==> config.mk <==
export PLATFORM = asap7
export DESIGN_NAME = mem_port_sched
export DESIGN_NICKNAME = d
export VERILOG_FILES = /design/src/rtl/mem_port_sched.sv
export SDC_FILE = /design/constraint.sdc
export NUM_CORES = 1
export LEC_CHECK = 0
export BUFFER_PORTS_ARGS = -buffer_cell BUFx2_ASAP7_75t_R
export CAP_MARGIN = 20
export CORE_MARGIN = 1.2
export CORE_UTILIZATION = 37
export CORNER = TC
export CTS_BUF_LIST = BUFx8_ASAP7_75t_R
export DETAILED_ROUTE_END_ITERATION = 10
export HOLD_SLACK_MARGIN = 2.0
export PLACE_DENSITY = 0.65
export SYNTH_ARGS = -nofsm -noshare
export SYNTH_HDL_FRONTEND = slang
export SYNTH_SLANG_ARGS = --single-unit
==> constraint.sdc <==
# times in ps, capacitances in fF
create_clock -name clk -period 250 [get_ports clk]
set_input_delay 12.5 -clock clk [delete_from_list [all_inputs] [get_ports clk]]
set_output_delay 12.5 -clock clk [all_outputs]
set_load 1 [all_outputs]
==> src/rtl/mem_port_sched.sv <==
// mem_port_sched: shares one memory port between IF and MEM, data access first, with a global pipeline stall.
module mem_port_sched #(
  parameter int ADDR_W = 32,
  parameter int CNT_W = 32
) (
  input  logic              clk,
  input  logic              reset,
  input  logic              if_req,
  input  logic [ADDR_W-1:0] if_addr,
  input  logic              MemRead,
  input  logic              MemWrite,
  input  logic [31:0]       ALUResult,
  input  logic [31:0]       storeVal,
  output logic              mem_req,
  output logic              mem_we,
  output logic [ADDR_W-1:0] mem_addr,
  output logic [31:0]       mem_wdata,
  input  logic [31:0]       mem_rdata,
  input  logic              mem_ack,
  output logic [31:0]       instr,
  output logic [31:0]       load_data,
  output logic              stall,
  output logic [CNT_W-1:0]  stall_cycles
);
  typedef enum logic [1:0] {IDLE, DATA, FETCH} state_t;
  state_t state;
  logic data_done, fetch_done, data_pend, fetch_pend, done;
  assign data_pend = (MemRead | MemWrite) & !data_done;
  assign fetch_pend = if_req & !fetch_done;
  assign stall = !reset & (data_pend | fetch_pend);
  assign done = mem_req & mem_ack;
  // done flags only survive while the pipeline is frozen on the same requests
  always_ff @(posedge clk)
    if (reset) begin
      state <= IDLE;
      data_done <= 1'b0;
      fetch_done <= 1'b0;
      mem_req <= 1'b0;
      mem_we <= 1'b0;
      mem_addr <= '0;
      mem_wdata <= '0;
      instr <= '0;
      load_data <= '0;
      stall_cycles <= '0;
    end else begin
      if (stall) stall_cycles <= stall_cycles + CNT_W'(1);
      data_done <= stall & (data_done | (done & state == DATA));
      fetch_done <= stall & (fetch_done | (done & state == FETCH));
      case (state)
        IDLE:
          if (data_pend) begin
            state <= DATA;
            mem_req <= 1'b1;
            mem_we <= MemWrite;
            mem_addr <= ALUResult[ADDR_W-1:0];
            mem_wdata <= storeVal;
          end else if (fetch_pend) begin
            state <= FETCH;
            mem_req <= 1'b1;
            mem_we <= 1'b0;
            mem_addr <= if_addr;
          end
        DATA:
          if (done) begin
            if (!mem_we) load_data <= mem_rdata;
            if (fetch_pend) begin
              state <= FETCH;
              mem_we <= 1'b0;
              mem_addr <= if_addr;
            end else begin
              state <= IDLE;
              mem_req <= 1'b0;
            end
          end
        FETCH:
          if (done) begin
            instr <= mem_rdata;
            state <= IDLE;
            mem_req <= 1'b0;
          end
        default: state <= IDLE;
      endcase
    end
endmodule

### Word-level counts from Yosys, hierarchy flattened

Cells that the tools add are included.

| storage, ports and cells | value |
|---|---|
| register bits after elaboration | 166 |
| input bits | 134 |
| output and inout bits | 163 |

| cells by class | value |
|---|---|
| add/sub/neg operators | 1 |
| equal/unequal tests | 6 |
| muxes and demuxes | 20 |
| bitwise logic cells | 13 |
| reduce and logical (&&, ||, !) cells | 12 |

Operator list:

| operator | count |
|---|---|
| $mux 32 | 3 |
| $pmux 32 s2 | 1 |
| $add 32x1->32 const B | 1 |
| $mux 2 | 5 |
| $and 1x1->1 | 8 |
| $mux 1 | 8 |
| $ne 2x2->1 const B | 3 |
| $pmux 2 s3 | 1 |
| $reduce_and 2->1 | 3 |
| $reduce_and 3->1 | 2 |
| $reduce_and 5->1 | 1 |
| $or 1x1->1 | 4 |
| $logic_not 1->1 | 3 |
| $ne 3x3->1 const B | 1 |
| $pmux 1 s3 | 1 |
| $reduce_bool 3->1 | 1 |
| $eq 2x1->1 const B | 1 |
| $eq 2x2->1 const B | 1 |
| $logic_not 2->1 | 1 |
| $pmux 1 s2 | 1 |
| $reduce_bool 2->1 | 1 |
| $not 1->1 | 1 |

### Depth between registers and ports, before layout

Gate-level depths: netlist of run 1.

| logic depth | value |
|---|---|
| depth in word-level cells | 5 |
| gate-level depth with buffers | 7 |
| depth with buffers taken out | 5 |

### Worst setup path before layout of run 1

Ideal clock, no wire load.

| path | value |
|---|---|
| kind | reg-to-reg |
| start | reg stall_cycles[22] |
| end | reg stall_cycles[31] |
| arrival | 256.6 ps |
| required time | 229.8 ps |
| path slack | -26.8 ps |
| stages on the path, launching flop included | 6 |
| cell sequence | DFFHQNx1 -> OR4x1 -> OR5x1 -> OR5x1 -> OAI21x1 -> AND3x2 |

| between the ends | value |
|---|---|
| longest elaborated chain between the ends | 1 |

RTL lines:

| item | line | text |
|---|---|---|
| from (decl) | 23 | `output logic [CNT_W-1:0] stall_cycles` |
| from (signal assigned) | 46 | `if (stall) stall_cycles <= stall_cycles + CNT_W'(1);` |
| $add 32x1->32 | 46 |  |

No other way between the ends.
A chain may end at the register's enable or synchronous reset.

### Worst setup path after layout of run 1

| path | value |
|---|---|
| start | reg data_done |
| end | reg mem_addr[30] |

| between the ends | value |
|---|---|
| longest elaborated chain between the ends | 4 |

RTL lines:

| item | line | text |
|---|---|---|
| from (decl) | 27 | `logic data_done, fetch_done, data_pend, fetch_pend, done;` |
| from (signal assigned) | 47 | `data_done <= stall & (data_done \| (done & state == DATA));` |
| $logic_not 1->1 | 28 | `assign data_pend = (MemRead \| MemWrite) & !data_done;` |
| $and 1x1->1 | 28 |  |
| $mux 32 | 51 | `if (data_pend) begin` |
| $pmux 32 s2 | 49 | `case (state)` |
| to (signal assigned) | 55 | `mem_addr <= ALUResult[ADDR_W-1:0];` |
| to (signal assigned) | 61 | `mem_addr <= if_addr;` |
| to (signal assigned) | 69 | `mem_addr <= if_addr;` |
| to (decl) | 16 | `output logic [ADDR_W-1:0] mem_addr,` |

No other way between the ends.

==> results_dict.tcl, run 1 <==
set metrics [dict create \
    status "complete, but fails checks" \
    violations "setup timing" \
    cp_common_cell "AO21x1" \
    final_common_cell "BUFx2" \
    worst_r2r_path_depth 8 \
    cts_made_buffers 17 \
    power_density_nw_per_um2 12600 \
    hp-class "primary input to flop" \
    ant_nets 0 \
    gp_congestion 0.567 \
    whs_ps 6.28 \
    drive_gt1_frac 0.555 \
    groute.usage.overall 0.0881 \
    cts_sinks 166 \
    crit_chain "OAI21x1, BUFx3, BUFx6f, AO21x1, BUFx10, AND3x1, AO21x1, OA211x2" \
    path_max_fanout 32 \
    endpoint_kind "flop" \
    finalHoldViolCount 0 \
    overflow 0 \
    tightest_slew_ps 61.1 \
    vias 9474 \
    synth.top_cell.area_share 0.448 \
    route.m4.wl_um 290 \
    rows 62 \
    cts_root_buf "BUFx8" \
    cp_num_buf_inv 3 \
    initial_core_util 0.379 \
    fp.dieH_um 19.5 \
    worst_path_max_delay_cell "DFFHQNx1" \
    cts_tree "built" \
    io_buffers 296 \
    crit_type "flop to flop" \
    setup_viol 79 \
    die_area_um2 380 \
    post-dp-hpwl_mm 2.10 \
    critPathTopFamily "compound AO/OA/AOI/OAI gates" \
    clk_latency_ps 65 \
    yosysSeqAreaShare 0.448 \
    synth_area_um2 108 \
    via_per_inst 6.39 \
    drv_cap 0 \
    postSynthAreaPerCell_um2 0.124 \
    max_slew_margin 0.809 \
    synth_area_leaders "DFFHQNx1 45%, OA211x2 14%, NAND2x1 8.1%" \
    synth_seq_cells 166 \
    timing.rr.end "mem_addr[30]$_SDFFE_PP0P_" \
    setup_ws_ps -18.5 \
    yosys_warnings 1 \
    vdd_ir_drop_max_mv 3.76 \
    mostFrequentLayoutCells "427 x BUFx2, 167 x INVx1, 166 x DFFHQNx1, 129 x OA211x2, 98 x NAND2x1" \
    ioPinCount 297 \
    cts_buffer_depth 2 \
    wl_m3_mm 1.28 \
    finish.net_count 1480 \
    die_w_um 19.5 \
    grt_max_degree 44 \
    min_to "mem_we$_SDFFE_PP0P_" \
    period_needed_ps 268 \
    drc 0 \
    syn_inst 873 \
    synth-xor-area-share 0.0134 \
    yosys.area.top_type "DFFHQNx1" \
    drtPass1Iterations 4 \
    synth_nets 1007 \
    yosys.area_share.simple 0.221 \
    hold_depth 4 \
    holdCritStartpoint "reset" \
    place_ws_ps -19.2 \
    routed_wl_mm 2.86 \
    synth-adder-area-share 0 \
    grt_pass1_wl_mm 4.40 \
    crit_required_ps 308 \
    areaGrowthSynthToFinish_pct 41.7 \
    n_antenna_cell 0 \
    cp_data_arrival_time_ps 327 \
    max_stage_delay_ps 59 \
    cellLeakagePower_uw 0.153 \
    fin_skew_ps 5.55 \
    critPathLaunchType "flop" \
    synth_comb_area_leader "simple AND/OR/NAND/NOR gates" \
    ff2ff_setup_slack_ps -18 \
    fin_crit_sh 1.07 \
    path_clk_slew_ps 19 \
    wirelength_m2_mm 1.11 \
    grt_pass1_vias 8817 \
    synth_compound_area_frac 0.208 \
    core_um2 285 \
    rr_startpoint "data_done$_SDFF_PP0_" \
    synth_cell_type_count 25 \
    rsz0062_at_grt "yes" \
    fmax_mhz 3720 \
    drtIter0Drc 223 \
    wl_per_cell_um 1.93 \
    h-tree-depth 4 \
    slew_viol_final 0 \
]
==> worst reg2reg max path, stage by stage, from the launching register on <==
cell and delay, ps:
DFFHQNx1 59, OAI21x1 18, BUFx3 23, BUFx6f 19
AO21x1 25, BUFx10 30, AND3x1 34, AO21x1 24
OA211x2 32
==> synthesized netlist by cell type <==
library cell / count
XNOR2x2: 9
INVx1: 171
OR2x2: 38
NOR3x1: 2
OR4x1: 17
NAND3x1: 1
OR3x1: 29
OA21x2: 5
BUFx3: 4
NOR2x1: 6
AO32x1: 2
BUFx2: 54
AND2x2: 14
OA211x2: 129
AND5x1: 1
OR5x1: 9
AOI21x1: 7
INVx2: 1
AND3x1: 46
AO211x2: 1
NAND2x1: 100
OAI21x1: 14
AND3x2: 1
AO21x1: 46
DFFHQNx1: 166
==> layer usage <==
layer,share of wire,track usage,vias to the layer above
M1,-,-,3827
M4,0.10,0.0329,187
M6,0,0,0
M2,0.39,0.196,4822
M3,0.45,0.166,638
M5,0.064,0.0370,0
M7,0,0,-
==> timing repair <==
action                                  CTS  global route
hold buffers                            132             0
pin swaps                                37            14
endpoints found under the setup margin   38           117
resized for setup                         5            16
gates cloned                              0             1
setup buffers                             7             6
hold endpoints to repair                134             0
==> layout make-up <==
cell class | instances | area [um^2]
Tap cell | 124 | 3.62
Inverter | 172 | 7.63
Clock buffer | 17 | 2.97
Sequential cell | 166 | 48.4
Clock inverter | 15 | 2.11
Multi-Input combinational cell | 477 | 48.0
Timing Repair Buffer | 512 | 40.3
Fill cell | 1512 | 132
==> worst max path at each step <==
stage,startpoint,endpoint,slack [ps],cells past startpoint
after global routing,data_done$_SDFF_PP0_,mem_addr[30]$_SDFFE_PP0P_,-27,8
after CTS,data_done$_SDFF_PP0_,stall_cycles[14]$_SDFFE_PP0P_,-14,8
final,data_done$_SDFF_PP0_,mem_addr[30]$_SDFFE_PP0P_,-18,8
after detailed placement,stall_cycles[19]$_SDFFE_PP0P_,stall_cycles[24]$_SDFFE_PP0P_,-19,6
after global placement,stall_cycles[19]$_SDFFE_PP0P_,stall_cycles[24]$_SDFFE_PP0P_,-18,6
after floorplan,stall_cycles[22]$_SDFFE_PP0P_,stall_cycles[31]$_SDFFE_PP0P_,-23,5
==> power by group <==
group	switching, uW	total (uW)	internal (uW)
clock	330	596	266
sequential	30.4	900	869
combinational	188	432	245
==> cells by family (layout without fill, tap and decap cells) <==
group | count (synthesis) | after routing
simple gates | 264 | 264
buf+inv | 230 | 716
compound gates | 204 | 204
flops | 166 | 166
xor+xnor | 9 | 9
==> through the flow <==
stage               area (um^2)  total power [uW]   util  cells  TNS (ps)
detailed placement          136              1320  0.479   1305      -136
finish                      153              1930  0.538   1483      -923
CTS                         152              1930  0.534   1476      -744
global placement            136              1320  0.479   1305      -133
global route                153              1990  0.538   1483     -1649
floorplan                   109              1180      -    873      -126
==> registers in the layout, summed over array words and instances (netlist names) <==
register and flops:
instr 32, load_data 32, mem_addr 32, mem_wdata 32, stall_cycles 32, state 2
data_done 1, fetch_done 1, mem_req 1, mem_we 1
(Power assumes the default switching activity.)
==> run 2: changes to the inputs <==
- CTS_BUF_LIST: BUFx8_ASAP7_75t_R -> BUFx16f_ASAP7_75t_R
==> results_dict.tcl, run 2 (same netlist as run 1, synthesis figures left out) <==
set metrics [dict create \
    status "complete, but fails checks" \
    violations "setup timing" \
    period_needed_ps 268 \
    worst_r2r_path_depth 7 \
    critPathTopFamily "simple AND/OR/NAND/NOR gates" \
    h-tree-depth 4 \
    hold_depth 3 \
    finish.net_count 1464 \
    cts_made_buffers 17 \
    p_clk_frac 0.421 \
    holdCritStartpoint "mem_rdata[3]" \
    grt_max_degree 44 \
    route.m4.wl_um 271 \
    drc 0 \
    place_ws_ps -19.2 \
    path_clk_slew_ps 14 \
    drv_cap 0 \
    setup_ws_ps -17.8 \
    cellLeakagePower_uw 0.160 \
    fp.dieH_um 19.5 \
    finalHoldViolCount 0 \
    n_antenna_cell 0 \
    grt_pass1_vias 8683 \
    ant_nets 0 \
    wl_per_cell_um 1.99 \
    via_per_inst 6.46 \
    cts_tree "built" \
    rr_startpoint "data_done$_SDFF_PP0_" \
    seqPwrFrac 0.391 \
    areaGrowthSynthToFinish_pct 44.5 \
    timing.rr.end "mem_wdata[1]$_SDFFE_PP0P_" \
    crit_type "flop to flop" \
    die_area_um2 380 \
    grt_pass1_wl_mm 4.42 \
    whs_ps 4.81 \
    power_frac_comb 0.188 \
    gp_congestion 0.567 \
    cp_num_buf_inv 3 \
    min_to "instr[3]$_SDFFE_PP0P_" \
    rsz0062_at_grt "yes" \
    setup_viol 83 \
    power_density_nw_per_um2 14900 \
    vias 9479 \
    post-dp-hpwl_mm 2.10 \
    cp_data_arrival_time_ps 319 \
    wirelength_m2_mm 1.14 \
    final_common_cell "BUFx2" \
    ff2ff_setup_slack_ps -18 \
    groute.usage.overall 0.0886 \
    endpoint_kind "flop" \
    fmax_mhz 3730 \
    fin_crit_sh 1.07 \
    drtPass1Iterations 4 \
    max_slew_margin 0.821 \
    max_stage_delay_ps 58 \
    die_w_um 19.5 \
    mostFrequentLayoutCells "403 x BUFx2, 167 x INVx1, 166 x DFFHQNx1, 129 x OA211x2, 98 x NAND2x1" \
    routed_wl_mm 2.93 \
    rows 62 \
    cts_root_buf "BUFx16f" \
    drtIter0Drc 200 \
    cts_buffer_depth 2 \
    vdd_ir_drop_max_mv 7.09 \
    cp_common_cell "BUFx6f" \
    p_sw_frac 0.257 \
    clk_latency_ps 62 \
    hp-class "primary input to flop" \
    ioPinCount 297 \
    fin_skew_ps 7.01 \
    wl_m3_mm 1.33 \
    slew_viol_final 0 \
    switchingPower_uw 598 \
    initial_core_util 0.379 \
    critPathLaunchType "flop" \
    io_buffers 296 \
    tns_ps -1049 \
    crit_chain "OAI21x1, BUFx6f, BUFx6f, OR3x2, BUFx6f, OR2x2, OA211x2" \
    worst_path_max_delay_cell "DFFHQNx1" \
    path_max_fanout 12 \
    tightest_slew_ps 57.1 \
    overflow 0 \
    core_um2 285 \
    cts_sinks 166 \
    fillers 1498 \
    drive_gt1_frac 0.552 \
    crit_required_ps 302 \
    internal_power_uw 1730 \
]
-- run 2: tightest hold or removal path, stage by stage --
cell     delay, ps
BUFx2           15
BUFx2           19
OA211x2         30
-- run 2: worst max path at each step --
| stage | from | to | cells after the start |
|---|---|---|---|
| finish | data_done$_SDFF_PP0_ | mem_wdata[1]$_SDFFE_PP0P_ | 7 |
| global route | data_done$_SDFF_PP0_ | mem_addr[10]$_SDFFE_PP0P_ | 8 |
| CTS | data_done$_SDFF_PP0_ | mem_wdata[1]$_SDFFE_PP0P_ | 7 |
| detailed placement | stall_cycles[19]$_SDFFE_PP0P_ | stall_cycles[24]$_SDFFE_PP0P_ | 6 |
| global placement | stall_cycles[19]$_SDFFE_PP0P_ | stall_cycles[24]$_SDFFE_PP0P_ | 6 |
| floorplan | stall_cycles[22]$_SDFFE_PP0P_ | stall_cycles[31]$_SDFFE_PP0P_ | 5 |
-- run 2: timing repair --
action	in CTS	in global routing
resized for setup	8	18
cloned	3	2
pin swaps	39	16
hold buffers	98	10
setup buffers	10	8
hold endpoints to repair	103	13
setup endpoints to repair	64	110
-- run 2: cell type report --
class | instances | area, um^2 | area share
Tap cell | 124 | 3.62 | 0.0232
Clock inverter | 11 | 1.76 | 0.0113
Timing Repair Buffer | 495 | 39.6 | 0.254
Clock buffer | 21 | 6.74 | 0.0431
Sequential cell | 166 | 48.4 | 0.310
Multi-Input combinational cell | 478 | 48.4 | 0.310
Inverter | 172 | 7.63 | 0.0488
-- run 2: metrics by stage --
| stage | util | area (um^2) | total power [uW] | cells |
|---|---|---|---|---|
| floorplan | - | 109 | 1180 | 873 |
| finish | 0.548 | 156 | 2320 | 1467 |
| CTS | 0.541 | 154 | 2320 | 1448 |
| detailed placement | 0.479 | 136 | 1320 | 1305 |
| global placement | 0.479 | 136 | 1320 | 1305 |
| global route | 0.548 | 156 | 2380 | 1467 |
-- run 2: power by group through the flow --
stage                     Clock [uW]  Combinational (uW)  Sequential [uW]
after detailed placement           0                 386              930
after global placement             0                 386              930
final                            977                 438              908
after CTS                        989                 427              909
after floorplan                    0                 249              929
after global routing            1010                 461              910
-- run 2: per-layer routing --
layer / track usage / vias up
M7: 0 / -
M6: 0 / 0
M5: 0.0353 / 2
M4: 0.0327 / 182
M3: 0.168 / 620
M2: 0.198 / 4878
M1: - / 3797
